## src/rtl/mips_ctrl_pkg.sv

```systemverilog
// Shared encodings for the multicycle MIPS control FSM and its helpers.
package mips_ctrl_pkg;

  typedef enum logic [3:0] {
    S_FETCH     = 4'd0,
    S_DECODE    = 4'd1,
    S_MEM_ADDR  = 4'd2,
    S_MEM_READ  = 4'd3,
    S_MEM_WB    = 4'd4,
    S_MEM_WRITE = 4'd5,
    S_R_EXEC    = 4'd6,
    S_R_WB      = 4'd7,
    S_BRANCH    = 4'd8,
    S_JUMP      = 4'd9,
    S_I_EXEC    = 4'd10,
    S_I_WB      = 4'd11,
    S_TRAP      = 4'd12
  } state_t;

  localparam logic [5:0] OP_RTYPE = 6'b000000;
  localparam logic [5:0] OP_LW    = 6'b100011;
  localparam logic [5:0] OP_SW    = 6'b101011;
  localparam logic [5:0] OP_BEQ   = 6'b000100;
  localparam logic [5:0] OP_J     = 6'b000010;
  localparam logic [5:0] OP_ADDI  = 6'b001000;

  localparam logic [1:0] SRCB_RT     = 2'b00;
  localparam logic [1:0] SRCB_FOUR   = 2'b01;
  localparam logic [1:0] SRCB_IMM    = 2'b10;
  localparam logic [1:0] SRCB_IMM_SH = 2'b11;

  localparam logic [1:0] PCSRC_ALU    = 2'b00;
  localparam logic [1:0] PCSRC_ALUOUT = 2'b01;
  localparam logic [1:0] PCSRC_JUMP   = 2'b10;

  localparam logic [1:0] ALUOP_ADD   = 2'b00;
  localparam logic [1:0] ALUOP_SUB   = 2'b01;
  localparam logic [1:0] ALUOP_FUNCT = 2'b10;

  localparam logic [1:0] CAUSE_NONE    = 2'b00;
  localparam logic [1:0] CAUSE_ILLEGAL = 2'b01;
  localparam logic [1:0] CAUSE_TIMEOUT = 2'b10;

  // States that sit on the memory handshake and may stall.
  function automatic logic is_mem_wait_state(input state_t s);
    return (s == S_FETCH) || (s == S_MEM_READ) || (s == S_MEM_WRITE);
  endfunction

endpackage

```

## src/rtl/mem_wait_timer.sv

```systemverilog
// Counts consecutive stalled cycles in a memory state and flags a timeout.
module mem_wait_timer #(
  parameter int MEM_TIMEOUT = 15
) (
  input  logic clk,
  input  logic rst,
  input  logic i_waiting,
  output logic o_timeout
);

  localparam int CW = (MEM_TIMEOUT < 1) ? 1 : $clog2(MEM_TIMEOUT + 1);

  logic [CW-1:0] r_cnt;

  // Timeout fires when the counter has already seen MEM_TIMEOUT stalls and
  // this cycle stalls again; a ready in that cycle suppresses it.
  assign o_timeout = (MEM_TIMEOUT != 0) && i_waiting && (r_cnt == CW'(MEM_TIMEOUT));

  // Count stalls; any non-stall cycle (ready or state change) clears.
  always_ff @(posedge clk or posedge rst) begin
    if (rst)                        r_cnt <= '0;
    else if (i_waiting && !o_timeout) r_cnt <= r_cnt + 1'b1;
    else                            r_cnt <= '0;
  end

endmodule

```

## src/rtl/multicycle_control.sv

```systemverilog
// Moore-style multicycle MIPS control FSM with retire counter and traps.
module multicycle_control
  import mips_ctrl_pkg::*;
#(
  parameter int RETIRED_W   = 32,
  parameter int MEM_TIMEOUT = 15
) (
  input  logic                 clk,
  input  logic                 rst,
  input  logic [5:0]           opcode,
  input  logic                 mem_ready,
  output logic                 PCWrite,
  output logic                 PCWriteCond,
  output logic [1:0]           PCSource,
  output logic                 IorD,
  output logic                 MemoryRead,
  output logic                 MemoryWrite,
  output logic                 IRWrite,
  output logic                 MemoryToRegister,
  output logic                 RegistroDestino,
  output logic                 RegisterWrite,
  output logic                 ALUSrcA,
  output logic [1:0]           ALUSrcB,
  output logic [1:0]           ALUOpcode,
  output logic                 instr_done,
  output logic [RETIRED_W-1:0] retired,
  output logic                 trap,
  output logic [1:0]           trap_cause,
  output logic [3:0]           state_o
);

  state_t                r_state;
  logic [RETIRED_W-1:0]  r_retired;
  logic                  r_trap;
  logic [1:0]            r_cause;
  logic                  w_waiting;
  logic                  w_timeout;
  logic                  w_done;

  assign w_waiting = is_mem_wait_state(r_state) && !mem_ready;

  mem_wait_timer #(.MEM_TIMEOUT(MEM_TIMEOUT)) u_timer (
    .clk       (clk),
    .rst       (rst),
    .i_waiting (w_waiting),
    .o_timeout (w_timeout)
  );

  // Last cycle of every instruction; sw only ends once the write is accepted.
  assign w_done = (r_state == S_MEM_WB) || (r_state == S_R_WB) ||
                  (r_state == S_BRANCH) || (r_state == S_JUMP) ||
                  (r_state == S_I_WB) ||
                  ((r_state == S_MEM_WRITE) && mem_ready);

  // State sequencing, retire counting and sticky trap capture.
  always_ff @(posedge clk or posedge rst) begin
    if (rst) begin
      r_state   <= S_FETCH;
      r_retired <= '0;
      r_trap    <= 1'b0;
      r_cause   <= CAUSE_NONE;
    end else begin
      if (w_done) r_retired <= r_retired + 1'b1;
      if (w_timeout) begin
        r_state <= S_TRAP;
        r_trap  <= 1'b1;
        r_cause <= CAUSE_TIMEOUT;
      end else begin
        case (r_state)
          S_FETCH:     if (mem_ready) r_state <= S_DECODE;
          S_DECODE: begin
            case (opcode)
              OP_RTYPE:     r_state <= S_R_EXEC;
              OP_LW, OP_SW: r_state <= S_MEM_ADDR;
              OP_BEQ:       r_state <= S_BRANCH;
              OP_J:         r_state <= S_JUMP;
              OP_ADDI:      r_state <= S_I_EXEC;
              default: begin
                r_state <= S_TRAP;
                r_trap  <= 1'b1;
                r_cause <= CAUSE_ILLEGAL;
              end
            endcase
          end
          S_MEM_ADDR:  r_state <= (opcode == OP_LW) ? S_MEM_READ : S_MEM_WRITE;
          S_MEM_READ:  if (mem_ready) r_state <= S_MEM_WB;
          S_MEM_WRITE: if (mem_ready) r_state <= S_FETCH;
          S_R_EXEC:    r_state <= S_R_WB;
          S_I_EXEC:    r_state <= S_I_WB;
          S_MEM_WB, S_R_WB, S_BRANCH, S_JUMP, S_I_WB: r_state <= S_FETCH;
          default:     r_state <= S_TRAP;  // TRAP holds; stray encodings park here too
        endcase
      end
    end
  end

  // Control decode from the current state; IRWrite/PCWrite in FETCH track mem_ready.
  always_comb begin
    PCWrite          = 1'b0;
    PCWriteCond      = 1'b0;
    PCSource         = PCSRC_ALU;
    IorD             = 1'b0;
    MemoryRead       = 1'b0;
    MemoryWrite      = 1'b0;
    IRWrite          = 1'b0;
    MemoryToRegister = 1'b0;
    RegistroDestino  = 1'b0;
    RegisterWrite    = 1'b0;
    ALUSrcA          = 1'b0;
    ALUSrcB          = SRCB_RT;
    ALUOpcode        = ALUOP_ADD;
    case (r_state)
      S_FETCH: begin
        MemoryRead = 1'b1;
        ALUSrcB    = SRCB_FOUR;
        IRWrite    = mem_ready;
        PCWrite    = mem_ready;
      end
      S_DECODE:    ALUSrcB = SRCB_IMM_SH;
      S_MEM_ADDR: begin
        ALUSrcA = 1'b1;
        ALUSrcB = SRCB_IMM;
      end
      S_MEM_READ: begin
        MemoryRead = 1'b1;
        IorD       = 1'b1;
      end
      S_MEM_WB: begin
        RegisterWrite    = 1'b1;
        MemoryToRegister = 1'b1;
      end
      S_MEM_WRITE: begin
        MemoryWrite = 1'b1;
        IorD        = 1'b1;
      end
      S_R_EXEC: begin
        ALUSrcA   = 1'b1;
        ALUOpcode = ALUOP_FUNCT;
      end
      S_R_WB: begin
        RegisterWrite   = 1'b1;
        RegistroDestino = 1'b1;
      end
      S_BRANCH: begin
        ALUSrcA     = 1'b1;
        ALUOpcode   = ALUOP_SUB;
        PCWriteCond = 1'b1;
        PCSource    = PCSRC_ALUOUT;
      end
      S_JUMP: begin
        PCWrite  = 1'b1;
        PCSource = PCSRC_JUMP;
      end
      S_I_EXEC: begin
        ALUSrcA = 1'b1;
        ALUSrcB = SRCB_IMM;
      end
      S_I_WB:      RegisterWrite = 1'b1;
      default: ;
    endcase
  end

  assign instr_done = w_done;
  assign retired    = r_retired;
  assign trap       = r_trap;
  assign trap_cause = r_cause;
  assign state_o    = r_state;

endmodule

```

## config.mk

```make
export PLATFORM = ihp-sg13g2
export DESIGN_NAME = multicycle_control
export DESIGN_NICKNAME = d
export VERILOG_FILES = /design/src/rtl/mips_ctrl_pkg.sv /design/src/rtl/mem_wait_timer.sv /design/src/rtl/multicycle_control.sv
export SDC_FILE = /design/constraint.sdc
export NUM_CORES = 1
export LEC_CHECK = 0
export BUFFER_PORTS_ARGS = -buffer_cell sg13g2_buf_4
export CAP_MARGIN = 20
export CORE_MARGIN = 20
export CORE_UTILIZATION = 55
export DETAILED_ROUTE_END_ITERATION = 10
export GPL_ROUTABILITY_DRIVEN = 0
export PLACE_DENSITY_LB_ADDON = 0.2
export SLEW_MARGIN = 20
export SYNTH_ARGS = -nofsm -noshare
export SYNTH_HDL_FRONTEND = slang
export SYNTH_SLANG_ARGS = --single-unit
```

## constraint.sdc

```tcl
create_clock -name clk -period 2.1 [get_ports clk]
set_clock_uncertainty 0.15 [all_clocks]
set_input_delay 0.105 -clock clk [delete_from_list [all_inputs] [get_ports clk]]
set_output_delay 0.105 -clock clk [all_outputs]
set_load 0.03 [all_outputs]
```

## ihp-sg13g2_excerpts/config.mk

```make
# Some lines of ihp-sg13g2/config.mk
# The design's config.mk overrides what is set with ?=.
export DONT_USE_CELLS += \
sg13g2_lgcp_1 \
sg13g2_sighold \
sg13g2_slgcp_1 \
sg13g2_dfrbp_2
export CORE_MARGIN ?= 17.5
export PLACE_DENSITY ?= 0.65
export MIN_ROUTING_LAYER    ?= Metal2
export MAX_ROUTING_LAYER    ?= Metal5
```

## ihp-sg13g2_excerpts/tech.lef

```lef
# Some lines of ihp-sg13g2/lef/sg13g2_tech.lef
LAYER Metal1
  TYPE ROUTING ;
  DIRECTION HORIZONTAL ;
  PITCH 0.42 ;
  WIDTH 0.16 ;
END Metal1
LAYER Metal2
  TYPE ROUTING ;
  DIRECTION VERTICAL ;
  PITCH 0.48 ;
  WIDTH 0.20 ;
END Metal2
LAYER Metal3
  TYPE ROUTING ;
  DIRECTION HORIZONTAL ;
  PITCH 0.42 ;
  WIDTH 0.20 ;
END Metal3
LAYER Metal4
  TYPE ROUTING ;
  DIRECTION VERTICAL ;
  PITCH 0.48 ;
  WIDTH 0.20 ;
END Metal4
LAYER Metal5
  TYPE ROUTING ;
  DIRECTION HORIZONTAL ;
  PITCH 0.42 ;
  WIDTH 0.20 ;
END Metal5
# Some lines of ihp-sg13g2/lef/sg13g2_stdcell.lef
SITE CoreSite
  CLASS CORE ;
  SIZE 0.48 BY 3.78 ;
END CoreSite
```

## ihp-sg13g2_excerpts/setRC.tcl

```tcl
# Some lines of ihp-sg13g2/setRC.tcl
# Resistance in kohm and capacitance in pF, per um of wire. Final timing uses extracted values instead.
set_layer_rc -layer Metal2 -resistance 2.53519E-03 -capacitance 1.69121E-04
set_layer_rc -layer Metal3 -resistance 1.54329E-03 -capacitance 1.82832E-04
set_layer_rc -layer Metal4 -resistance 6.31424E-04 -capacitance 1.66454E-04
set_layer_rc -layer Metal5 -resistance 6.84051E-04 -capacitance 8.57431E-05
set_wire_rc -signal -resistance 2.07259E-03 -capacitance 1.73072E-04
set_wire_rc -clock -resistance 2.48603E-03 -capacitance 1.44812E-04
```

## ihp-sg13g2_excerpts/cells.lib

```liberty
/* An excerpt, not the whole library; the values are those that the flow read. Cells: for some kinds
   of gate, the type with the most total area after synthesis of run 1. It also covers part of the
   worst setup path after synthesis of run 1. Delay tables are given for some arcs of that path, cut
   to the rows and columns near its slews and loads. The other tables are samples, cut to their
   first index points. Everything else is left out. */
/* ihp-sg13g2/lib/sg13g2_stdcell_typ_1p20V_25C.lib */
library (sg13g2_stdcell_typ_1p20V_25C) {
  delay_model : table_lookup;
  capacitive_load_unit (1,pf);
  leakage_power_unit : "1pW";
  time_unit : "1ns";
  voltage_unit : "1V";
  nom_temperature : 25;
  nom_voltage : 1.2;
  operating_conditions (sg13g2_stdcell_typ_1p20V_25C) {
    process : 1;
    temperature : 25;
    voltage : 1.2;
  }
  power_lut_template (POWER_7x7ds1) {
    variable_1 : input_transition_time;
    variable_2 : total_output_net_capacitance;
  }
  lu_table_template (TIMING_DELAY_7x7ds1) {
    variable_1 : input_net_transition;
    variable_2 : total_output_net_capacitance;
  }
  power_lut_template (passive_POWER_7x1ds1) {
    variable_1 : input_transition_time;
  }
  cell (sg13g2_buf_1) {
    area : 7.2576;
    pin (X) {
      direction : "output";
      function : "A";
      timing () {
        related_pin : "A";
        timing_sense : positive_unate;
        timing_type : combinational;
        cell_rise (TIMING_DELAY_7x7ds1) {
          index_1 ("0.174, 0.3294");
          index_2 ("0.001, 0.0234, 0.039");
          values ( \
            "0.103788, 0.170779, 0.214343", \
            "0.132908, 0.202704, 0.246186" \
          );
        }
      }
    }
    pin (A) {
      direction : "input";
      capacitance : 0.00226339;
    }
  }
  cell (sg13g2_dfrbpq_1) {
    area : 48.9888;
    cell_leakage_power : 510.516;
    pin (Q) {
      direction : "output";
      function : "IQ";
      timing () {
        related_pin : "CLK";
        timing_sense : non_unate;
        timing_type : rising_edge;
        cell_rise (TIMING_DELAY_7x7ds1) {
          index_1 ("0.0186, 0.0966, 0.174");
          index_2 ("0.0234, 0.039, 0.0648, 0.108");
          values ( \
            "0.221556, 0.264872, 0.336742, 0.456284", \
            "0.259702, 0.303134, 0.374646, 0.494267", \
            "0.28525, 0.328671, 0.400172, 0.519756" \
          );
        }
      }
    }
    pin (CLK) {
      direction : "input";
      capacitance : 0.00276968;
      internal_power () {
        rise_power (passive_POWER_7x1ds1) {
          index_1 ("0.0186, 0.0966, 0.174");
          values ( \
            "0.0110468, 0.0106605, 0.0106869" \
          );
        }
      }
    }
    pin (D) {
      direction : "input";
      capacitance : 0.00141962;
    }
    pin (RESET_B) {
      direction : "input";
      capacitance : 0.00508666;
    }
    ff (IQ,IQN) {
      clear : "RESET_B'";
      clocked_on : "CLK";
      next_state : "D";
    }
  }
  cell (sg13g2_nand2b_1) {
    area : 9.072;
    pin (Y) {
      direction : "output";
      function : "!(!A_N*B)";
      timing () {
        related_pin : "B";
        timing_sense : negative_unate;
        timing_type : combinational;
        cell_fall (TIMING_DELAY_7x7ds1) {
          index_1 ("0.0966, 0.174, 0.3294");
          index_2 ("0.001, 0.0234, 0.039");
          values ( \
            "0.0611691, 0.167966, 0.232847", \
            "0.0754259, 0.198831, 0.266945", \
            "0.0940075, 0.24977, 0.326231" \
          );
        }
      }
    }
    pin (A_N) {
      direction : "input";
      capacitance : 0.00224218;
    }
    pin (B) {
      direction : "input";
      capacitance : 0.00302537;
    }
  }
  cell (sg13g2_nor2_1) {
    area : 7.2576;
    cell_leakage_power : 82.9235;
    pin (Y) {
      direction : "output";
      function : "!(A+B)";
    }
    pin (A) {
      direction : "input";
      capacitance : 0.00304068;
    }
    pin (B) {
      direction : "input";
      capacitance : 0.00291906;
    }
  }
  cell (sg13g2_nor3_1) {
    area : 9.072;
    pin (Y) {
      direction : "output";
      function : "!(A+B+C)";
      timing () {
        related_pin : "C";
        timing_sense : negative_unate;
        timing_type : combinational;
        cell_rise (TIMING_DELAY_7x7ds1) {
          index_1 ("0.0966, 0.174, 0.3294");
          index_2 ("0.0234, 0.039");
          values ( \
            "0.28532, 0.42247", \
            "0.315647, 0.452484", \
            "0.375461, 0.516709" \
          );
        }
      }
    }
    pin (A) {
      direction : "input";
      capacitance : 0.00301098;
    }
    pin (B) {
      direction : "input";
      capacitance : 0.00302226;
    }
    pin (C) {
      direction : "input";
      capacitance : 0.00289876;
    }
  }
  cell (sg13g2_or2_1) {
    area : 9.072;
    pin (X) {
      direction : "output";
      function : "(A+B)";
      timing () {
        related_pin : "A";
        timing_sense : positive_unate;
        timing_type : combinational;
        cell_rise (TIMING_DELAY_7x7ds1) {
          index_1 ("0.3294, 0.6408");
          index_2 ("0.0234, 0.039");
          values ( \
            "0.221451, 0.264793", \
            "0.275622, 0.318411" \
          );
        }
      }
    }
    pin (A) {
      direction : "input";
      capacitance : 0.00246875;
    }
    pin (B) {
      direction : "input";
      capacitance : 0.00229712;
    }
  }
  cell (sg13g2_xnor2_1) {
    area : 14.5152;
    cell_leakage_power : 194.767;
    pin (Y) {
      direction : "output";
      function : "!(A^B)";
      internal_power () {
        related_pin : "B";
        rise_power (POWER_7x7ds1) {
          index_1 ("0.0186, 0.0966, 0.174");
          index_2 ("0.001, 0.0234");
          values ( \
            "0.00795466, 0.0079216", \
            "0.00761747, 0.00777512", \
            "0.00762305, 0.00778906" \
          );
        }
      }
    }
    pin (A) {
      direction : "input";
      capacitance : 0.00562179;
    }
    pin (B) {
      direction : "input";
      capacitance : 0.00508831;
    }
  }
}
```

; ---- Cells and area after synthesis of run 1, for the excerpt's cell types
[synth_cells_by_type]
columns = cell_type, n, area_um2
row1 = dfrbpq_1, 43, 2106.5
row2 = xnor2_1, 20, 290.3
row3 = nor2_1, 33, 239.5
row4 = nor3_1, 12, 108.9
row5 = nand2b_1, 7, 63.5
row6 = or2_1, 7, 63.5
row7 = buf_1, 7, 50.8
row8 = types not in the excerpt (23), 117, 1208.4
row9 = total, 246, 4131.4

; ---- Slew, load and delay along the worst setup path after synthesis of run 1
; Ideal clock, no wire load.
[synth_launch]
kind = reg-to-output
launch_clock_arrival_ns = 0.0000
[synth_path_arcs]
columns = cell_type, arc, edges, input_slew_ns, fanout, output_load_pF, arc_delay_ns, t_out_ns
row1 = dfrbpq_1, CLK -> Q, rise -> rise, 0.0000, 7, 0.0490, 0.2837, 0.2837
row2 = buf_1, A -> X, rise -> rise, 0.2058, 10, 0.0288, 0.1924, 0.4760
row3 = nand2b_1, B -> Y, rise -> fall, 0.1266, 5, 0.0144, 0.1344, 0.6105
row4 = nor3_1, C -> Y, fall -> rise, 0.1041, 2, 0.0325, 0.3679, 0.9783
row5 = or2_1, A -> X, rise -> rise, 0.4331, 1, 0.0300, 0.2578, 1.2361
[synth_capture]
arrival_time_ns = 1.2361
t_required_ns = 1.8450
setup_slack_ns = 0.6089

==> impl_metrics.yaml, run 1 <==
synthesis:
  synth_cells: 246
  syn_area_sq_mm: 0.00413
  synth_fp_nets: 255
  synth.yosys.seq_area_share: 0.510
  synth_top_area_frac: 0.510
  syn_avg_cell_area_sq_um: 16.8
  yosys_warnings: 1
  ys_ff_latch: 43
  yosys-top-cells-area: "dfrbpq_1, xnor2_1, xor2_1"
  synth.distinct_cells: 30
  yosys.area.top_type: "dfrbpq_1"
finish:
  drive_gt1_frac: 0.230
  layout_commonest_cell: "buf_4"
  final_cell_mix: "buf_4, dfrbpq_1, nor2_1, nand2_1, xnor2_1"
  syn2layout_area_growth_pct: 27.3
  diodes: 0
  nets: 337
  multiInputGateArea_sq_mm: 0.00189
  seqCellArea_sq_mm: 0.00211
  num-fill-cells: 335
sta:
  min_period_ns: 1.62
  tightest_slew_ns: 0.338
  slew_viol_final: 0
  rsz0062_at_grt: "false"
  relSlewSlack: 0.865
  max_freq_mhz: 616
  finalSetupViolCount: 0
  finalHoldViolCount: 0
  drv_fanout: 0
  min_period_over_period: 0.774
  fin_setup_tns_ns: 0
die:
  rows: 22
  die_h_microns: 127
  dieArea_sq_mm: 0.0160
  die_width_microns: 127
  start_util: 0.575
  coreArea_sq_mm: 0.00719
  num_io_pins: 65
  nWellTaps: 0
power:
  power_frac_comb: 0.026
  seq_power_share: 0.742
  max-vdd-ir-drop_v: 0.00412
  p_leak_nw: 153
  pwr-share-clk: 0.232
  finalPower_mw: 1.46
  sw_frac_of_total: 0.135
  power.internal_mw: 1.26
  p_switching_mw: 0.197
  power_density_mw_per_mm2: 278
cts:
  clock_path_buffers: 2
  cts_buffers: 9
  clk_pin_slew_worst_paths_ns: 0.04
  h-tree-depth: 3
  cts_setup_buffers: 0
  postCtsHoldBufs: 0
  cts-resized-gates: 0
  root_buffer: "buf_4"
  clock_latency_ns: 0.22
  cts_tree: "done"
  cts_num_sinks: 43
route:
  wirelength_mm: 7.78
  post_drt_wl_per_cell_microns: 23.5
  drtIter0Drc: 91
  ant_nets: 0
  vias: 1870
  dr.pass1.iters: 4
  drt_drc_violations_left: 0
  vias_per_cell: 5.65
worst_hold_path:
  hold_path_class: "input port to flip-flop"
critical_path:
  crit_arrival_ns: 1.58
  crit_family: "simple AND/OR/NAND/NOR gates"
  criticalPathCategory: "flip-flop to flip-flop"
  r2r_cells: 6
  critical_path_required_ns: 2.05
  crit_end: "retired[31]"
  crit_start: "retired[11]"
  slowest_delay_ns: 0.28
  reg2reg_from: "retired[11]"
  worst-path-buf-inv: 1
  regToRegSetupSlack_ns: 0.48
  crit_cells: 6
  path_cells: "nand4_1 > or2_1 > or4_1 > buf_1 > nor4_2 > xor2_1"
  crit_fanout: 7
  rr_endpoint: "retired[31]"
  critPathSlowestCell: "nand4_1"
  start_kind: "flip-flop"
  cp-end-kind: "flip-flop"
grt:
  antenna_found_initial: 0
  grt_max_degree: 9
  grt_pass1_vias: 1979
  grt_first_pass_wirelength_mm: 12.6
  track_usage: 0.0699
  overflow: 0
placed_design:
  hpwl_mm: 6.39
  numPortBuffers: 64
flow_run:
  max-cap-violations: 0
outcome:
  status: "finished clean"
[synthesized netlist by cell type, drive strengths merged]
cell type,n
nor2b,3
and2,4
xor2,17
xnor2,20
a21o,2
nor2,33
o21ai,6
dfrbpq,43
nor3,13
or2,7
a221oi,1
a22oi,1
nor4,6
inv,11
or3,3
nand2b,7
nand3,16
and3,1
nand2,21
buf,9
nand3b,2
nand4,9
and4,1
a21oi,6
mux2,2
or4,2
[sequential cells by signal (all words and copies together) (netlist names)]
name / cells
u_timer.r_cnt: 4
trap_cause: 2
retired: 32
trap: 1
state_o: 4
[worst min path at each step]
stage	from	end	slack [ns]	cells after the start
floorplan	mem_ready	state_o[0]	0.12	3
global placement	retired[31]	retired[31]	0.12	1
detailed placement	retired[31]	retired[31]	0.13	1
CTS	mem_ready	state_o[0]	0.004	4
global route	mem_ready	state_o[0]	0.0009	4
finish	mem_ready	state_o[0]	0.008	4
[per-stage QoR]
step / instance area, sq um / setup WS [ns] / hold slack (ns) / std cells / util
finish: 5260 / 0.475 / 0.00768 / 331 / 0.732
global route: 5260 / 0.368 / 0.000884 / 331 / 0.732
CTS: 5260 / 0.471 / 0.00362 / 331 / 0.732
detailed placement: 5100 / 0.485 / 0.133 / 317 / 0.710
global placement: 5100 / 0.538 / 0.120 / 317 / 0.710
floorplan: 4130 / 0.609 / 0.122 / 246 / -
[kinds of logic after synthesis]
family	count (synthesis)	synth area share
xor+xnor	37	0.130
compound gates	16	0.0386
simple gates	128	0.280
mux	2	0.00878
flops	43	0.510
buf+inv	20	0.0325
[cell type report]
cell class	instances	area share
clock buffers	9	0.0248
repair buffers	80	0.199
inverters	11	0.0114
clock inverters	5	0.00517
multi-input cells	183	0.359
flip-flops and latches	43	0.400
[power groups by stage]
stage	sequential [mW]	combinational, mW	clock (mW)
floorplan	1.10	0.0151	0
global placement	1.10	0.0373	0
detailed placement	1.10	0.0381	0
CTS	1.08	0.0382	0.347
global route	1.08	0.0417	0.380
finish	1.08	0.0378	0.338
[metal layers]
metal | vias up | GRT usage | wire (microns)
Metal5 | - | 0 | 0
Metal4 | 0 | 0 | 26
Metal3 | 10 | 0.105 | 3420
Metal2 | 836 | 0.185 | 4340
Metal1 | 1024 | - | -
[worst register-to-register path, stage by stage, from the launching register on]
cell	delay, ns
dfrbpq_1	0.24
nand4_1	0.28
or2_1	0.17
or4_1	0.23
buf_1	0.15
nor4_2	0.17
xor2_1	0.12
Power figures use the tool's default switching activity.
==> run 2, diff against run 1 <==
- ABC_AREA: default -> 1
- CORE_UTILIZATION: 55 -> 48
- clock period: 2.1 -> 1.4 ns (I/O delays scaled with it)
==> impl_metrics.yaml, run 2 <==
finish:
  diodes: 0
  multiInputGateArea_sq_mm: 0.00172
  syn2layout_area_growth_pct: 35.6
  num-fill-cells: 405
  utilization: 0.694
  largest_reg_flops: 32
  seqCellArea_sq_mm: 0.00211
  layout_commonest_cell: "buf_4"
  final_cell_mix: "buf_4, inv_1, nand2_1, buf_1, dfrbpq_1"
  nets: 402
  drive_gt1_frac: 0.274
power:
  power_density_mw_per_mm2: 394
  finalPower_mw: 2.19
  p_leak_nw: 187
  max-vdd-ir-drop_v: 0.00402
critical_path:
  critical_path_required_ns: 1.36
  cp-end-kind: "flip-flop"
  reg2reg_from: "state_o[0]"
  crit_arrival_ns: 1.29
  regToRegSetupSlack_ns: 0.07
  criticalPathCategory: "flip-flop to flip-flop"
  crit_start: "state_o[0]"
  r2r_cells: 9
  crit_end: "retired[21]"
  start_kind: "flip-flop"
  rr_endpoint: "retired[21]"
  crit_fanout: 5
grt:
  overflow: 0
  grt_first_pass_wirelength_mm: 12.7
  track_usage: 0.0644
  grt_pass1_vias: 2040
  antenna_found_initial: 0
  grt_max_degree: 9
sta:
  slew_viol_final: 0
  relSlewSlack: 0.896
  drv_fanout: 0
  holdWs_ns: 0.0128
  min_period_ns: 1.33
  rsz0062_at_grt: "true"
  finalHoldViolCount: 0
  finalSetupViolCount: 0
  min_period_over_period: 0.950
  setup_ws_ns: 0.0705
  max_freq_mhz: 752
  tightest_slew_ns: 0.261
synthesis:
  synth_ff_type: "dfrbpq_1"
  synth_top_area_frac: 0.514
  syn_area_sq_mm: 0.00410
  yosys-top-cells-area: "dfrbpq_1, nand2_1, inv_1"
  yosys_warnings: 1
  synth_cells: 275
  syn_avg_cell_area_sq_um: 14.9
  synth.most_common_cell: "nand2_1"
  ys_ff_latch: 43
  yosys.area.top_type: "dfrbpq_1"
  synth.yosys.seq_area_share: 0.514
  synth_fp_nets: 284
  synth.distinct_cells: 26
  synthTopCellsByCount: "nand2_1, dfrbpq_1, inv_1"
die:
  die_h_microns: 132
  dieArea_sq_mm: 0.0175
  die_width_microns: 132
  start_util: 0.512
  num_io_pins: 65
  coreArea_sq_mm: 0.00801
  rows: 23
  nWellTaps: 0
placed_design:
  hpwl_mm: 6.64
  dp_slack_ns: -0.00258
  numPortBuffers: 64
cts:
  cts_buffers: 9
  clock_path_buffers: 2
  h-tree-depth: 3
  clock_latency_ns: 0.22
  clk_pin_slew_worst_paths_ns: 0.05
  root_buffer: "buf_4"
  cts_num_sinks: 43
  cts_tree: "done"
route:
  dr.pass1.iters: 4
  ant_nets: 0
  post_drt_wl_per_cell_microns: 20.1
  vias: 2007
  drtIter0Drc: 75
  drt_drc_violations_left: 0
  wirelength_mm: 8.02
  vias_per_cell: 5.04
flow_run:
  max-cap-violations: 0
worst_hold_path:
  hold_path_class: "input port to asynchronous set/reset pin"
outcome:
  status: "finished clean"
run 2: what timing repair did:
action                                  in CTS  in global routing
pin swaps                                    0                  8
hold endpoints to repair                     1                  0
hold buffers                                 1                  0
endpoints found under the setup margin       5                 17
gates resized for setup                      1                  9
gates cloned                                 0                  0
setup buffers                                0                 10
run 2: per-layer routing:
layer | up-vias | wire length (microns) | part of all wire | global-route usage
Metal1 | 1123 | - | - | -
Metal2 | 878 | 4600 | 0.57 | 0.168
Metal3 | 6 | 3380 | 0.42 | 0.0984
Metal4 | 0 | 47 | 0.0059 | 0
Metal5 | - | 0 | 0 | 0
run 2: cells by family after synthesis:
| logic type | share of synthesized area |
|---|---|
| AND/OR/NAND/NOR | 0.292 |
| buffers and inverters | 0.0739 |
| flip-flops | 0.514 |
| XOR/XNOR | 0.0744 |
| AO/OA/AOI/OAI | 0.0456 |
run 2: final cells by class:
type,instances,area share
multi-input combinational,183,0.310
sequential,43,0.380
timing repair buffer,110,0.231
clock inverter,5,0.00490
clock buffer,11,0.0261
inverter,46,0.0477
run 2: power breakdown:
part | switching (mW) | internal (mW)
logic | 0.0281 | 0.0199
clock network | 0.275 | 0.263
registers | 0.000488 | 1.60
total | 0.304 | 1.88
run 2: metrics by stage:
stage,setup TNS [ns],std cells,instance area (sq um)
global route,-0.0587,398,5560
finish,0,398,5560
floorplan,-1.26,275,4110
detailed placement,-0.00323,371,5260
CTS,0,388,5450
global placement,0,371,5260
run 2: worst min-delay path by stage:
stage                           startpoint               end  slack (ns)  cells past startpoint
after floorplan           u_timer.r_cnt[0]  u_timer.r_cnt[0]         0.1                      1
after global placement    u_timer.r_cnt[0]  u_timer.r_cnt[0]        0.11                      1
after detailed placement  u_timer.r_cnt[0]  u_timer.r_cnt[0]        0.11                      1
after CTS                        opcode[1]        state_o[0]        0.01                      5
after global routing                   rst       retired[29]        0.03                      2
final                                  rst       retired[29]        0.01                      2
run 2: worst max-delay path, stage by stage (launching register included):
cell and delay [ns]:
dfrbpq_2 0.21, inv_4 0.04, nor2_2 0.10, nand3_1 0.13, nand3_1 0.07, nand3_1 0.13, buf_2 0.13, nor2_2 0.11
nand3_1 0.09, nand2_1 0.05
